--- src/rtl/deser5_pkg.sv ---
// Shared constants and helpers for the 5-bit serial-to-parallel receiver.
// ins_pos maps the count of bits already received to the slot the next bit fills.
package deser5_pkg;

  localparam int WORD_W = 5;
  localparam int CNT_W  = 3;
  localparam logic [CNT_W-1:0] CNT_FULL = 3'd5;
  localparam logic [CNT_W-1:0] CNT_LAST = 3'd4;

  typedef logic [WORD_W-1:0] word_t;

  function automatic logic [CNT_W-1:0] ins_pos(input logic [CNT_W-1:0] cnt,
                                               input logic lsbf);
    return lsbf ? cnt : (CNT_LAST - cnt);
  endfunction

endpackage

--- src/rtl/deser5_rx_if.sv ---
// Serial-in / word-out port bundle of deser5_rx. The master drives the bit stream
// and consumes words. The slave is the receiver itself.
interface deser5_rx_if;
  import deser5_pkg::*;

  // Handshakes: a bit moves on a CLK edge with SDV && SRDY, and a word moves on a
  // CLK edge with QV && QR. Neither valid may wait for ready, SRDY depends only on
  // the receiver's internal count, and SDI is ignored whenever SDV is low.
  logic             SDI;
  logic             SDV;
  logic             SRDY;
  logic             SCLR;
  word_t            Q;
  logic             QV;
  logic             QR;
  logic             ZN;
  logic [CNT_W-1:0] CNT_DBG;

  modport master (output SDI, SDV, SCLR, QR,
                  input  SRDY, Q, QV, ZN, CNT_DBG);
  modport slave  (input  SDI, SDV, SCLR, QR,
                  output SRDY, Q, QV, ZN, CNT_DBG);
endinterface

--- src/rtl/deser5_shift.sv ---
// Accumulates serial bits into a 5-bit shift word. A completed word is parked
// (count 5) while the holding register downstream is occupied.
module deser5_shift
  import deser5_pkg::*;
#(
  parameter bit LSBF = 1'b1
) (
  input  logic             clk_i,
  input  logic             rst_i,
  input  logic             sclr_i,
  input  logic             bit_i,
  input  logic             bit_vld_i,
  input  logic             room_i,
  input  logic             take_i,
  output word_t            word_o,
  output logic             load_o,
  output logic             srdy_o,
  output logic [CNT_W-1:0] cnt_o
);

  word_t            sh_q, sh_d, sh_ins;
  logic [CNT_W-1:0] cnt_q, cnt_d, pos;
  logic             pend, accept;

  always_comb begin
    pend   = (cnt_q == CNT_FULL);
    accept = bit_vld_i && !pend;
    pos    = ins_pos(cnt_q, LSBF);
    sh_ins = sh_q;
    for (int i = 0; i < WORD_W; i++) begin
      if (pos == CNT_W'(i)) sh_ins[i] = bit_i;
    end

    sh_d   = sh_q;
    cnt_d  = cnt_q;
    load_o = 1'b0;
    // A parked word is already complete in sh_q; otherwise the word includes the incoming bit.
    word_o = pend ? sh_q : sh_ins;

    if (sclr_i) begin
      sh_d  = '0;
      cnt_d = '0;
    end else if (pend) begin
      if (take_i) begin
        load_o = 1'b1;
        cnt_d  = '0;
      end
    end else if (accept) begin
      sh_d = sh_ins;
      if (cnt_q == CNT_LAST) begin
        if (room_i) begin
          load_o = 1'b1;
          cnt_d  = '0;
        end else begin
          cnt_d = CNT_FULL;
        end
      end else begin
        cnt_d = cnt_q + 1'b1;
      end
    end
  end

  always_ff @(posedge clk_i) begin
    if (rst_i) begin
      sh_q  <= '0;
      cnt_q <= '0;
    end else begin
      sh_q  <= sh_d;
      cnt_q <= cnt_d;
    end
  end

  assign srdy_o = !pend;
  assign cnt_o  = cnt_q;

endmodule

--- src/rtl/deser5_rx.sv ---
// 5-bit serial receiver: the shift stage assembles words, this level holds one
// finished word in Q/QV until the consumer takes it.
module deser5_rx
  import deser5_pkg::*;
#(
  parameter bit LSBF = 1'b1
) (
  input  logic        CLK,
  input  logic        RST,
  deser5_rx_if.slave  bus
);

  word_t            word, q_q, q_d;
  logic             load, srdy, room;
  logic             qv_q, qv_d;
  logic [CNT_W-1:0] cnt;

  // The holding register is free for a new word if empty or being consumed this edge.
  assign room = !qv_q || bus.QR;

  deser5_shift #(.LSBF(LSBF)) u_shift (
    .clk_i     (CLK),
    .rst_i     (RST),
    .sclr_i    (bus.SCLR),
    .bit_i     (bus.SDI),
    .bit_vld_i (bus.SDV),
    .room_i    (room),
    .take_i    (bus.QR),
    .word_o    (word),
    .load_o    (load),
    .srdy_o    (srdy),
    .cnt_o     (cnt)
  );

  always_comb begin
    q_d  = q_q;
    qv_d = qv_q;
    if (load) begin
      q_d  = word;
      qv_d = 1'b1;
    end else if (qv_q && bus.QR) begin
      qv_d = 1'b0;
    end
  end

  always_ff @(posedge CLK) begin
    if (RST) begin
      q_q  <= '0;
      qv_q <= 1'b0;
    end else begin
      q_q  <= q_d;
      qv_q <= qv_d;
    end
  end

  assign bus.Q       = q_q;
  assign bus.QV      = qv_q;
  assign bus.ZN      = ~|q_q;
  assign bus.SRDY    = srdy;
  assign bus.CNT_DBG = cnt;

endmodule

--- src/flat_wrapper.sv ---
// flat-port wrapper written by rule: the top's interface ports become plain ports
module deser5_rx_flat import deser5_pkg::*;
#(
  parameter bit LSBF = 1'b1
)
  (CLK, RST, bus_SDI, bus_SDV, bus_SCLR, bus_QR, bus_SRDY, bus_Q, bus_QV, bus_ZN, bus_CNT_DBG);
  deser5_rx_if bus_i ();
  input  logic CLK;
  input  logic RST;
  input wire logic [$bits(bus_i.SDI)-1:0] bus_SDI;
  input wire logic [$bits(bus_i.SDV)-1:0] bus_SDV;
  input wire logic [$bits(bus_i.SCLR)-1:0] bus_SCLR;
  input wire logic [$bits(bus_i.QR)-1:0] bus_QR;
  output wire logic [$bits(bus_i.SRDY)-1:0] bus_SRDY;
  output wire logic [$bits(bus_i.Q)-1:0] bus_Q;
  output wire logic [$bits(bus_i.QV)-1:0] bus_QV;
  output wire logic [$bits(bus_i.ZN)-1:0] bus_ZN;
  output wire logic [$bits(bus_i.CNT_DBG)-1:0] bus_CNT_DBG;
  assign bus_i.SDI = bus_SDI;
  assign bus_i.SDV = bus_SDV;
  assign bus_i.SCLR = bus_SCLR;
  assign bus_i.QR = bus_QR;
  assign bus_SRDY = bus_i.SRDY;
  assign bus_Q = bus_i.Q;
  assign bus_QV = bus_i.QV;
  assign bus_ZN = bus_i.ZN;
  assign bus_CNT_DBG = bus_i.CNT_DBG;
  deser5_rx #(.LSBF(LSBF)) u_core (.CLK(CLK), .RST(RST), .bus(bus_i));
endmodule
--- config.mk ---
export PLATFORM = ihp-sg13g2
export DESIGN_NAME = deser5_rx_flat
export DESIGN_NICKNAME = d
export VERILOG_FILES = /design/src/rtl/deser5_pkg.sv /design/src/rtl/deser5_rx_if.sv /design/src/rtl/deser5_shift.sv /design/src/rtl/deser5_rx.sv /design/src/flat_wrapper.sv
export SDC_FILE = /design/constraint.sdc
export NUM_CORES = 1
export LEC_CHECK = 0
export ABC_AREA = 1
export BUFFER_PORTS_ARGS = -buffer_cell sg13g2_buf_4
export CORE_AREA = 30 30 93 96
export DETAILED_ROUTE_END_ITERATION = 8
export DIE_AREA = 0 0 123 126
export PLACE_DENSITY_LB_ADDON = 0.12
export SYNTH_ARGS = -nofsm -noshare
export SYNTH_HDL_FRONTEND = slang
export SYNTH_HIERARCHICAL = 1
export SYNTH_SLANG_ARGS = --single-unit
export TNS_END_PERCENT = 30
--- constraint.sdc ---
create_clock -name CLK -period 1.55 [get_ports CLK]
set_clock_uncertainty 0.1 [all_clocks]
set_input_delay 0 -clock CLK [delete_from_list [all_inputs] [get_ports CLK]]
set_output_delay 0 -clock CLK [all_outputs]
set_load 0.005 [all_outputs]
==> impl_metrics.py, run 1 <==
metrics = {
    "run_status": {
        "status": "complete, no violations",
    },
    "floorplan": {
        "die_width_um": 123,
        "core-area_um2": 4010,
        "floorplan.die_area_um2": 15500,
        "floorplan.die.height_um": 126,
        "start_util": 0.3552,
        "std_cell_rows": 17,
        "well_tap_count": 0,
        "io_pins": 17,
    },
    "drt": {
        "post_drt_wl_per_cell_um": 20.46,
        "drt_pass1_iterations": 4,
        "postRouteWirelength_um": 2741,
        "detail-route-antenna-nets": 0,
        "dr.first_iter.drc_count": 33,
        "detail_route.vias_per_cell": 5.067,
        "drt_drc_violations_left": 0,
        "via_count": 679,
    },
    "setup_path": {
        "highest_delay_cell_along_the_critical_path": "sg13g2_dfrbpq_1",
        "timing.critical_path.arrival_ns": 1.34,
        "max_stage_delay_ns": 0.30,
        "crit_type": "flop to flop",
        "path_cells": "inv_4 -> nor2_2 -> nand3_1 -> nand2_2 -> nand2b_1 -> a21oi_2 -> nor2_1 -> nor3_2",
        "critical_path.startpoint_type": "flop",
        "crit_fanout": 8,
        "endpoint_kind": "flop",
        "cp.required_ns": 1.50,
    },
    "place": {
        "dp_cells": 127,
        "hpwlAfterDp_um": 2209,
        "gpl.final_weighted_congestion": 0.4738,
        "place.port_buffers": 16,
    },
    "sta": {
        "total_negative_slack_ns": 0,
        "rsz_0062_raised_after_global_routing": "false",
        "final.period_utilization": 0.8954,
        "finalHoldViolations": 0,
        "max-slew-margin-rel": 0.8763,
        "fanout_violations": 0,
        "number_of_pins_exceeding_their_max_slew_limit_in_the_final_report": 0,
        "max_freq_mhz": 720.6,
        "setup_violations": 0,
        "timing.final.crit_period_ns": 1.388,
        "tightestPinTransition_ns": 0.3101,
    },
    "yosys": {
        "netlist_area_um2": 1424,
        "synth-seq-area-share": 0.4815,
        "synth_cells": 99,
        "synthesized_flop_and_latch_total": 14,
        "synthDominantCellAreaShare": 0.4815,
        "synth_area_leaders": "sg13g2_dfrbpq_1 (48%), sg13g2_nor2_1 (12%), sg13g2_a21oi_1 (5.7%)",
        "ys_warn_count": 5,
        "syn_area_per_cell_um2": 14.39,
        "synth_cell_types": 17,
        "cell_type_contributing_the_most_total_cell_area_after_synthesis": "sg13g2_dfrbpq_1",
    },
    "clocking": {
        "ctsHtreeMaxLevel": 1,
        "path_clk_slew_ns": 0.08,
        "cts.root.buffer_cell": "sg13g2_buf_2",
        "cts-buffers-inserted": 3,
        "clock_latency_late_sink_ns": 0.18,
        "cts.sinks": 14,
        "cts.path.max_buffers": 2,
        "post-cts-setup-buffer-count": 0,
        "cts_tree": "built",
    },
    "finish": {
        "layout-drive-gt1-share": 0.2761,
        "diodes": 0,
        "area.growth.synth_to_final_pct": 29.30,
        "layout.core_utilization": 0.4593,
        "post_layout_nonfiller_instances": 134,
        "mostFrequentLayoutCell": "sg13g2_nor2_1",
        "finish.net_count": 142,
        "layout_common_cells": "sg13g2_nor2_1 (23), sg13g2_buf_4 (16), sg13g2_dfrbpq_1 (14), sg13g2_tiehi (14), sg13g2_nand2_1 (11)",
    },
    "global_routing": {
        "vias_in_the_first_global_route": 734,
        "track_usage": 0.02551,
        "grt_pass1_wl_um": 4399,
        "grt_max_degree": 9,
        "grt_antenna_before_repair": 0,
        "overflow": 0,
    },
    "power": {
        "switchingPower_mw": 0.1022,
        "power.density_cell_area_nw_per_um2": 353.7,
        "p_comb_frac": 0.072,
        "p_leak_nw": 142.6,
        "sequentialPowerShare": 0.757,
        "power.share.switching": 0.1568,
        "max-vdd-ir-drop_v": 0.002903,
        "internal_power_mw": 0.5491,
        "power.share.clock": 0.171,
    },
    "flow_run": {
        "max-cap-violations": 0,
    },
    "hold_path": {
        "min-delay-path-class": "input pin to flop",
    },
}
flip-flops by register name, indices dropped and copies added, names as in the netlist:
register / count
u_core/bus.Q: 5
u_core/u_shift/cnt_o: 3
u_core/bus.QV: 1
u_core/u_shift/sh_q: 5
what timing repair did:
item / in CTS / in global routing
setup endpoints to repair: 0 / 4
hold buffers: 4 / 0
hold endpoints to repair: 8 / 0
gates resized for setup: 0 / 1
worst max-delay path: cells and delay by family, from the launching register on:
kind                   cells  cell delay [ns]
buffers and inverters      1             0.05
DFF                        1             0.30
AOI/OAI and AO/OA          1             0.16
and+or+nand+nor            6             0.64
metal layers:
metal	routed length, µm	GRT usage
Metal5	0	0
Metal4	5	0
Metal3	1143	0.03805
Metal2	1592	0.06782
cells by family (layout without fill, tap and decap cells):
group           after synthesis  count (layout)  share of synthesized area
buf+inv                      10              33                    0.04841
simple gates                 56              56                     0.3516
flops                        14              14                     0.4815
other cells                   2              14                    0.01019
compound gates               17              17                     0.1083
final timing paths:
path | slack (ns) | endpoint | start | depth (start not counted)
worst max-delay path | 0.16 | u_core/bus.Q[1]$_SDFFE_PP0P_ | u_core/u_shift/cnt_o[0]$_SDFFE_PP0P_ | 8
worst min-delay path | 0.08 | u_core/u_shift/sh_q[3]$_SDFFE_PP0P_ | bus_SDI | 5
worst max register to register | 0.16 | u_core/bus.Q[1]$_SDFFE_PP0P_ | u_core/u_shift/cnt_o[0]$_SDFFE_PP0P_ | 8
worst min register to register | 0.25 | u_core/u_shift/sh_q[2]$_SDFFE_PP0P_ | u_core/u_shift/sh_q[2]$_SDFFE_PP0P_ | 2
power groups by stage:
stage	Sequential (mW)	Combinational, mW	Clock [mW]
detailed placement	0.504	0.0396	0
global route	0.491	0.0523	0.129
CTS	0.492	0.0459	0.122
finish	0.493	0.0467	0.112
global placement	0.504	0.0399	0
floorplan	0.504	0.0228	0
area by class of cell:
| cell class | count | area [µm²] |
|---|---|---|
| Clock buffer | 3 | 27.22 |
| Fill cell | 254 | 2168 |
| Inverter | 10 | 68.95 |
| Multi-Input combinational cell | 73 | 660.4 |
| Sequential cell | 14 | 685.8 |
| Tie cell | 14 | 101.6 |
| Timing Repair Buffer | 20 | 297.6 |
cell usage after synthesis:
master / count
sg13g2_dfrbpq_1: 14
sg13g2_nand3_1: 6
sg13g2_nor2_1: 23
sg13g2_nor3_2: 5
sg13g2_o21ai_1: 8
sg13g2_a21oi_1: 9
sg13g2_nor2b_1: 1
sg13g2_nor3_1: 1
sg13g2_nor2_2: 3
sg13g2_nand2_2: 4
sg13g2_nand2b_1: 1
sg13g2_nand2b_2: 1
sg13g2_tiehi: 2
sg13g2_inv_2: 2
sg13g2_inv_1: 6
sg13g2_nand2_1: 11
sg13g2_inv_4: 2
per-stage QoR:
stage          power [mW]  hold WS, ns  area [µm²]  worst slack [ns]
5_1_grt            0.6730      0.09312        1842           0.06289
4_1_cts            0.6594      0.06711        1836           0.06722
3_3_place_gp       0.5443      0.07887        1744            0.1935
3_5_place_dp       0.5441      0.08080        1744            0.1133
6_report           0.6515      0.08006        1842            0.1622
2_1_floorplan      0.5265     -0.04728        1511            0.3058
No activity file was read; power rests on OpenSTA's default activity.
==> run 2: changes to the inputs <==
CORE_AREA = 22 22 85 88   (was 30 30 93 96)
DIE_AREA = 0 0 107 110   (was 0 0 123 126)
RECOVER_POWER = 25   (was not set)
==> impl_metrics.py, run 2 (synthesis results as in run 1) <==
metrics = {
    "sta": {
        "total_negative_slack_ns": 0,
        "finalHoldViolations": 0,
        "rsz_0062_raised_after_global_routing": "false",
        "final.period_utilization": 0.8741,
        "setup_violations": 0,
        "tightestPinTransition_ns": 0.2778,
        "max-slew-margin-rel": 0.8892,
        "max_freq_mhz": 738.1,
        "timing.final.crit_period_ns": 1.355,
        "fanout_violations": 0,
        "hold_ws_ns": 0.08143,
        "number_of_pins_exceeding_their_max_slew_limit_in_the_final_report": 0,
    },
    "floorplan": {
        "floorplan.die_area_um2": 11770,
        "core-area_um2": 4041,
        "die_width_um": 107,
        "std_cell_rows": 17,
        "floorplan.die.height_um": 110,
        "io_pins": 17,
        "start_util": 0.3525,
        "well_tap_count": 0,
    },
    "setup_path": {
        "ff2ff_setup_slack_ns": 0.20,
        "critical_path.startpoint_type": "flop",
        "r2r_cells": 8,
        "cp.required_ns": 1.51,
        "highest_delay_cell_along_the_critical_path": "sg13g2_dfrbpq_1",
        "path_cells": "inv_4 -> nor2_2 -> nand3_1 -> nand2_2 -> nand2b_1 -> a21oi_2 -> nor2_1 -> nor3_2",
        "crit_type": "flop to flop",
        "r2r-end": "u_core/bus.Q[1]$_SDFFE_PP0P_",
        "crit_family": "simple AND/OR/NAND/NOR gates",
        "timing.critical_path.buf_inv": 1,
        "timing.critical_path.arrival_ns": 1.31,
        "max_stage_delay_ns": 0.30,
        "r2r-start": "u_core/u_shift/cnt_o[0]$_SDFFE_PP0P_",
        "crit_fanout": 8,
        "endpoint_kind": "flop",
    },
    "drt": {
        "detail_route.vias_per_cell": 5.127,
        "drt_drc_violations_left": 0,
        "via_count": 687,
        "detail-route-antenna-nets": 0,
        "metal3RoutedLength_um": 1203,
        "postRouteWirelength_um": 2608,
        "post_drt_wl_per_cell_um": 19.46,
        "dr.first_iter.drc_count": 39,
        "metal2_length_um": 1392,
        "dr_wl_metal4_um": 11,
        "drt_pass1_iterations": 4,
    },
    "place": {
        "place.port_buffers": 16,
        "gpl.final_weighted_congestion": 0.4742,
        "hpwlAfterDp_um": 2042,
        "placement.cell_area_um2": 1744,
        "dp_cells": 127,
    },
    "clocking": {
        "clock_latency_late_sink_ns": 0.18,
        "path_clk_slew_ns": 0.08,
        "cts.root.buffer_cell": "sg13g2_buf_2",
        "cts_tree": "built",
        "cts.path.max_buffers": 2,
        "cts.sinks": 14,
        "ctsHtreeMaxLevel": 1,
        "cts-buffers-inserted": 3,
    },
    "global_routing": {
        "grt_max_degree": 9,
        "globalRoutemetal3Util": 0.05287,
        "grtUsagemetal4": 0,
        "vias_in_the_first_global_route": 725,
        "grt_pass1_wl_um": 4204,
        "track_usage": 0.03325,
        "global_route.peak_usage_layer": "Metal2",
        "grt_antenna_before_repair": 0,
        "metal2_usage": 0.08333,
        "overflow": 0,
    },
    "finish": {
        "post_layout_nonfiller_instances": 134,
        "layout-drive-gt1-share": 0.2313,
        "area.growth.synth_to_final_pct": 29.30,
        "filler_cell_count": 248,
        "mostFrequentLayoutCell": "sg13g2_nor2_1",
        "layout_common_cells": "sg13g2_nor2_1 (23), sg13g2_dfrbpq_1 (14), sg13g2_tiehi (14)",
        "diodes": 0,
        "finish.net_count": 142,
        "post-route-cell-area_um2": 1842,
    },
    "power": {
        "p_leak_nw": 144.7,
        "max-vdd-ir-drop_v": 0.001471,
        "total_power_consumption_of_the_routed_design_mw": 0.6514,
        "power.density_cell_area_nw_per_um2": 353.7,
    },
    "hold_path": {
        "whs_path_depth": 5,
        "min-delay-path-class": "input pin to flop",
        "worst_hold_path.endpoint": "u_core/u_shift/sh_q[3]$_SDFFE_PP0P_",
        "timing.hold.worst.start": "bus_SDI",
    },
    "flow_run": {
        "max-cap-violations": 0,
    },
    "run_status": {
        "status": "complete, no violations",
    },
}
-- run 2: cell count changes in the layout (fill, tap and decap cells not counted), sizes merged --
cell         delta
buf             -6
dlygate4sd2     +6
-- run 2: layout make-up --
| type | count | area [µm²] | share of cell area |
|---|---|---|---|
| sequential | 14 | 685.8 | 0.3724 |
| multi-input combinational | 73 | 660.4 | 0.3586 |
| timing repair buffer | 20 | 297.6 | 0.1616 |
| tie | 14 | 101.6 | 0.05517 |
| inverter | 10 | 68.95 | 0.03744 |
| clock buffer | 3 | 27.22 | 0.01478 |
-- run 2: per-layer routing --
metal,part of all wire,vias up
Metal5,0,-
Metal4,0.0042,0
Metal3,0.46,2
Metal2,0.53,299
Metal1,-,386
-- run 2: where the power goes --
group / switching, mW / total (mW) / internal [mW]
Sequential: 0.00365 / 0.493 / 0.490
Clock: 0.0725 / 0.112 / 0.0391
Combinational: 0.0260 / 0.0465 / 0.0205
Total: 0.102 / 0.651 / 0.549
-- run 2: worst max path at each step --
| stage | start | to | slack, ns | cells after the start |
|---|---|---|---|---|
| floorplan | u_core/u_shift/cnt_o[0]$_SDFFE_PP0P_ | u_core/bus.Q[0]$_SDFFE_PP0P_ | 0.31 | 8 |
| global placement | u_core/u_shift/cnt_o[0]$_SDFFE_PP0P_ | u_core/bus.Q[1]$_SDFFE_PP0P_ | 0.17 | 8 |
| detailed placement | u_core/u_shift/cnt_o[0]$_SDFFE_PP0P_ | u_core/bus.Q[1]$_SDFFE_PP0P_ | 0.13 | 9 |
| CTS | u_core/u_shift/cnt_o[0]$_SDFFE_PP0P_ | u_core/bus.Q[1]$_SDFFE_PP0P_ | 0.09 | 8 |
| global route | u_core/u_shift/cnt_o[0]$_SDFFE_PP0P_ | u_core/bus.Q[3]$_SDFFE_PP0P_ | 0.05 | 8 |
| finish | u_core/u_shift/cnt_o[0]$_SDFFE_PP0P_ | u_core/bus.Q[1]$_SDFFE_PP0P_ | 0.20 | 8 |
-- run 2: repair_timing --
| item | in CTS | in global routing |
|---|---|---|
| setup buffers | 0 | 0 |
| resized for setup | 0 | 1 |
| hold buffers | 4 | 0 |
| endpoints found under the setup margin | 0 | 5 |
| endpoints found under the hold margin | 9 | 0 |
-- run 2: tightest hold or removal path, stage by stage --
cell and delay (ns):
sg13g2_buf_4 0.06, sg13g2_inv_1 0.08, sg13g2_nor2_1 0.06, sg13g2_a21oi_1 0.07
sg13g2_a21oi_1 0.07
-- run 2: per-stage QoR --
| step | util | setup WS, ns |
|---|---|---|
| after detailed placement | 0.4315 | 0.1289 |
| after global routing | 0.4558 | 0.04590 |
| final | 0.4558 | 0.1951 |
| after floorplan | - | 0.3058 |
| after CTS | 0.4544 | 0.08903 |
| after global placement | 0.4315 | 0.1737 |
==> run 3: changes to the inputs <==
CTS_BUF_LIST = sg13g2_buf_4 sg13g2_buf_8 sg13g2_buf_16   (was not set)
==> impl_metrics.py, run 3 (synthesis results as in run 1) <==
metrics = {
    "run_status": {
        "status": "complete, no violations",
    },
    "clocking": {
        "cts_tree": "built",
        "cts.path.max_buffers": 2,
        "post-cts-setup-buffer-count": 0,
        "path_clk_slew_ns": 0.05,
        "clock_latency_late_sink_ns": 0.18,
        "cts.sinks": 14,
        "ctsHtreeMaxLevel": 1,
        "cts.root.buffer_cell": "sg13g2_buf_4",
        "cts-buffers-inserted": 3,
    },
    "drt": {
        "drt_drc_violations_left": 0,
        "dr.first_iter.drc_count": 39,
        "detail_route.vias_per_cell": 5.158,
        "post_drt_wl_per_cell_um": 19.51,
        "postRouteWirelength_um": 2595,
        "via_count": 686,
        "detail-route-antenna-nets": 0,
        "drt_pass1_iterations": 3,
    },
    "finish": {
        "area.growth.synth_to_final_pct": 29.30,
        "layout_common_cells": "sg13g2_nor2_1 (23), sg13g2_dfrbpq_1 (14), sg13g2_tiehi (14)",
        "finish.net_count": 141,
        "diodes": 0,
        "mostFrequentLayoutCell": "sg13g2_nor2_1",
        "layout-drive-gt1-share": 0.2331,
    },
    "sta": {
        "rsz_0062_raised_after_global_routing": "false",
        "finalHoldViolations": 0,
        "tightestPinTransition_ns": 0.2727,
        "fanout_violations": 0,
        "max_freq_mhz": 744.4,
        "hold_ws_ns": 0.009700,
        "final.period_utilization": 0.8667,
        "timing.final.crit_period_ns": 1.343,
        "total_negative_slack_ns": 0,
        "setup_violations": 0,
        "number_of_pins_exceeding_their_max_slew_limit_in_the_final_report": 0,
        "setup_ws_ns": 0.2066,
        "max-slew-margin-rel": 0.8912,
    },
    "power": {
        "max-vdd-ir-drop_v": 0.001710,
        "power.density_cell_area_nw_per_um2": 373.7,
        "p_leak_nw": 144.3,
    },
    "floorplan": {
        "floorplan.die_area_um2": 11770,
        "std_cell_rows": 17,
        "floorplan.die.height_um": 110,
        "well_tap_count": 0,
        "io_pins": 17,
        "start_util": 0.3525,
        "die_width_um": 107,
        "core-area_um2": 4041,
    },
    "global_routing": {
        "grt_pass1_wl_um": 4161,
        "vias_in_the_first_global_route": 723,
        "grt_max_degree": 9,
        "track_usage": 0.03289,
        "grt_antenna_before_repair": 0,
        "overflow": 0,
    },
    "place": {
        "gpl.final_weighted_congestion": 0.4742,
        "place.port_buffers": 16,
        "place_worst_setup_slack_ns": 0.1289,
        "hpwlAfterDp_um": 2042,
    },
    "flow_run": {
        "max-cap-violations": 0,
    },
    "setup_path": {
        "crit_type": "flop to flop",
        "crit_fanout": 8,
        "cp.required_ns": 1.50,
        "timing.critical_path.arrival_ns": 1.30,
        "endpoint_kind": "flop",
        "critical_path.startpoint_type": "flop",
    },
    "hold_path": {
        "min-delay-path-class": "input pin to flop",
    },
}
[run 3: worst max-delay path: stages (launching register included)]
cell and delay, ns:
sg13g2_dfrbpq_1 0.29, sg13g2_inv_4 0.05, sg13g2_nor2_2 0.10, sg13g2_nand3_1 0.17, sg13g2_nand2_2 0.09, sg13g2_nand2b_1 0.08, sg13g2_a21oi_2 0.16, sg13g2_nor2_1 0.09
sg13g2_nor3_2 0.09
[run 3: worst paths after layout]
check	cells past startpoint	from	endpoint	slack, ns
setup / recovery	8	u_core/u_shift/cnt_o[0]$_SDFFE_PP0P_	u_core/bus.Q[1]$_SDFFE_PP0P_	0.21
hold / removal	4	bus_SCLR	u_core/u_shift/sh_q[3]$_SDFFE_PP0P_	0.01
setup reg to reg	8	u_core/u_shift/cnt_o[0]$_SDFFE_PP0P_	u_core/bus.Q[1]$_SDFFE_PP0P_	0.21
hold reg to reg	2	u_core/bus.QV$_SDFFE_PP0P_	u_core/bus.QV$_SDFFE_PP0P_	0.23
[run 3: cell type report]
| cell class | count | area (µm²) |
|---|---|---|
| clock buffers | 3 | 43.55 |
| fillers | 250 | 2199 |
| inverters | 10 | 68.95 |
| multi-input cells | 73 | 660.4 |
| flip-flops and latches | 14 | 685.8 |
| tie cells | 14 | 101.6 |
| repair buffers | 19 | 281.2 |
[run 3: power by group]
| part | switching (mW) | internal (mW) |
|---|---|---|
| combinational | 0.0257 | 0.0191 |
| sequential | 0.00364 | 0.494 |
| clock | 0.0743 | 0.0715 |
[run 3: metrics by stage]
step / instance area (µm²) / power [mW] / instances / utilization
global route: 1842 / 0.7118 / 133 / 0.4558
global placement: 1744 / 0.5439 / 127 / 0.4315
detailed placement: 1744 / 0.5443 / 127 / 0.4315
CTS: 1836 / 0.6951 / 133 / 0.4544
floorplan: 1511 / 0.5265 / 111 / -
finish: 1842 / 0.6882 / 133 / 0.4558
[run 3: metal layers]
| metal | up-vias | track usage | wire, µm |
|---|---|---|---|
| Metal5 | - | 0 | 0 |
| Metal4 | 0 | 0 | 6 |
| Metal3 | 4 | 0.05287 | 1207 |
| Metal2 | 297 | 0.08170 | 1381 |
| Metal1 | 385 | - | - |
[run 3: timing repair]
action	4_1_cts	5_1_grt
resized for setup	0	1
hold endpoints to repair	7	0
endpoints found under the setup margin	0	5
hold buffers	3	0
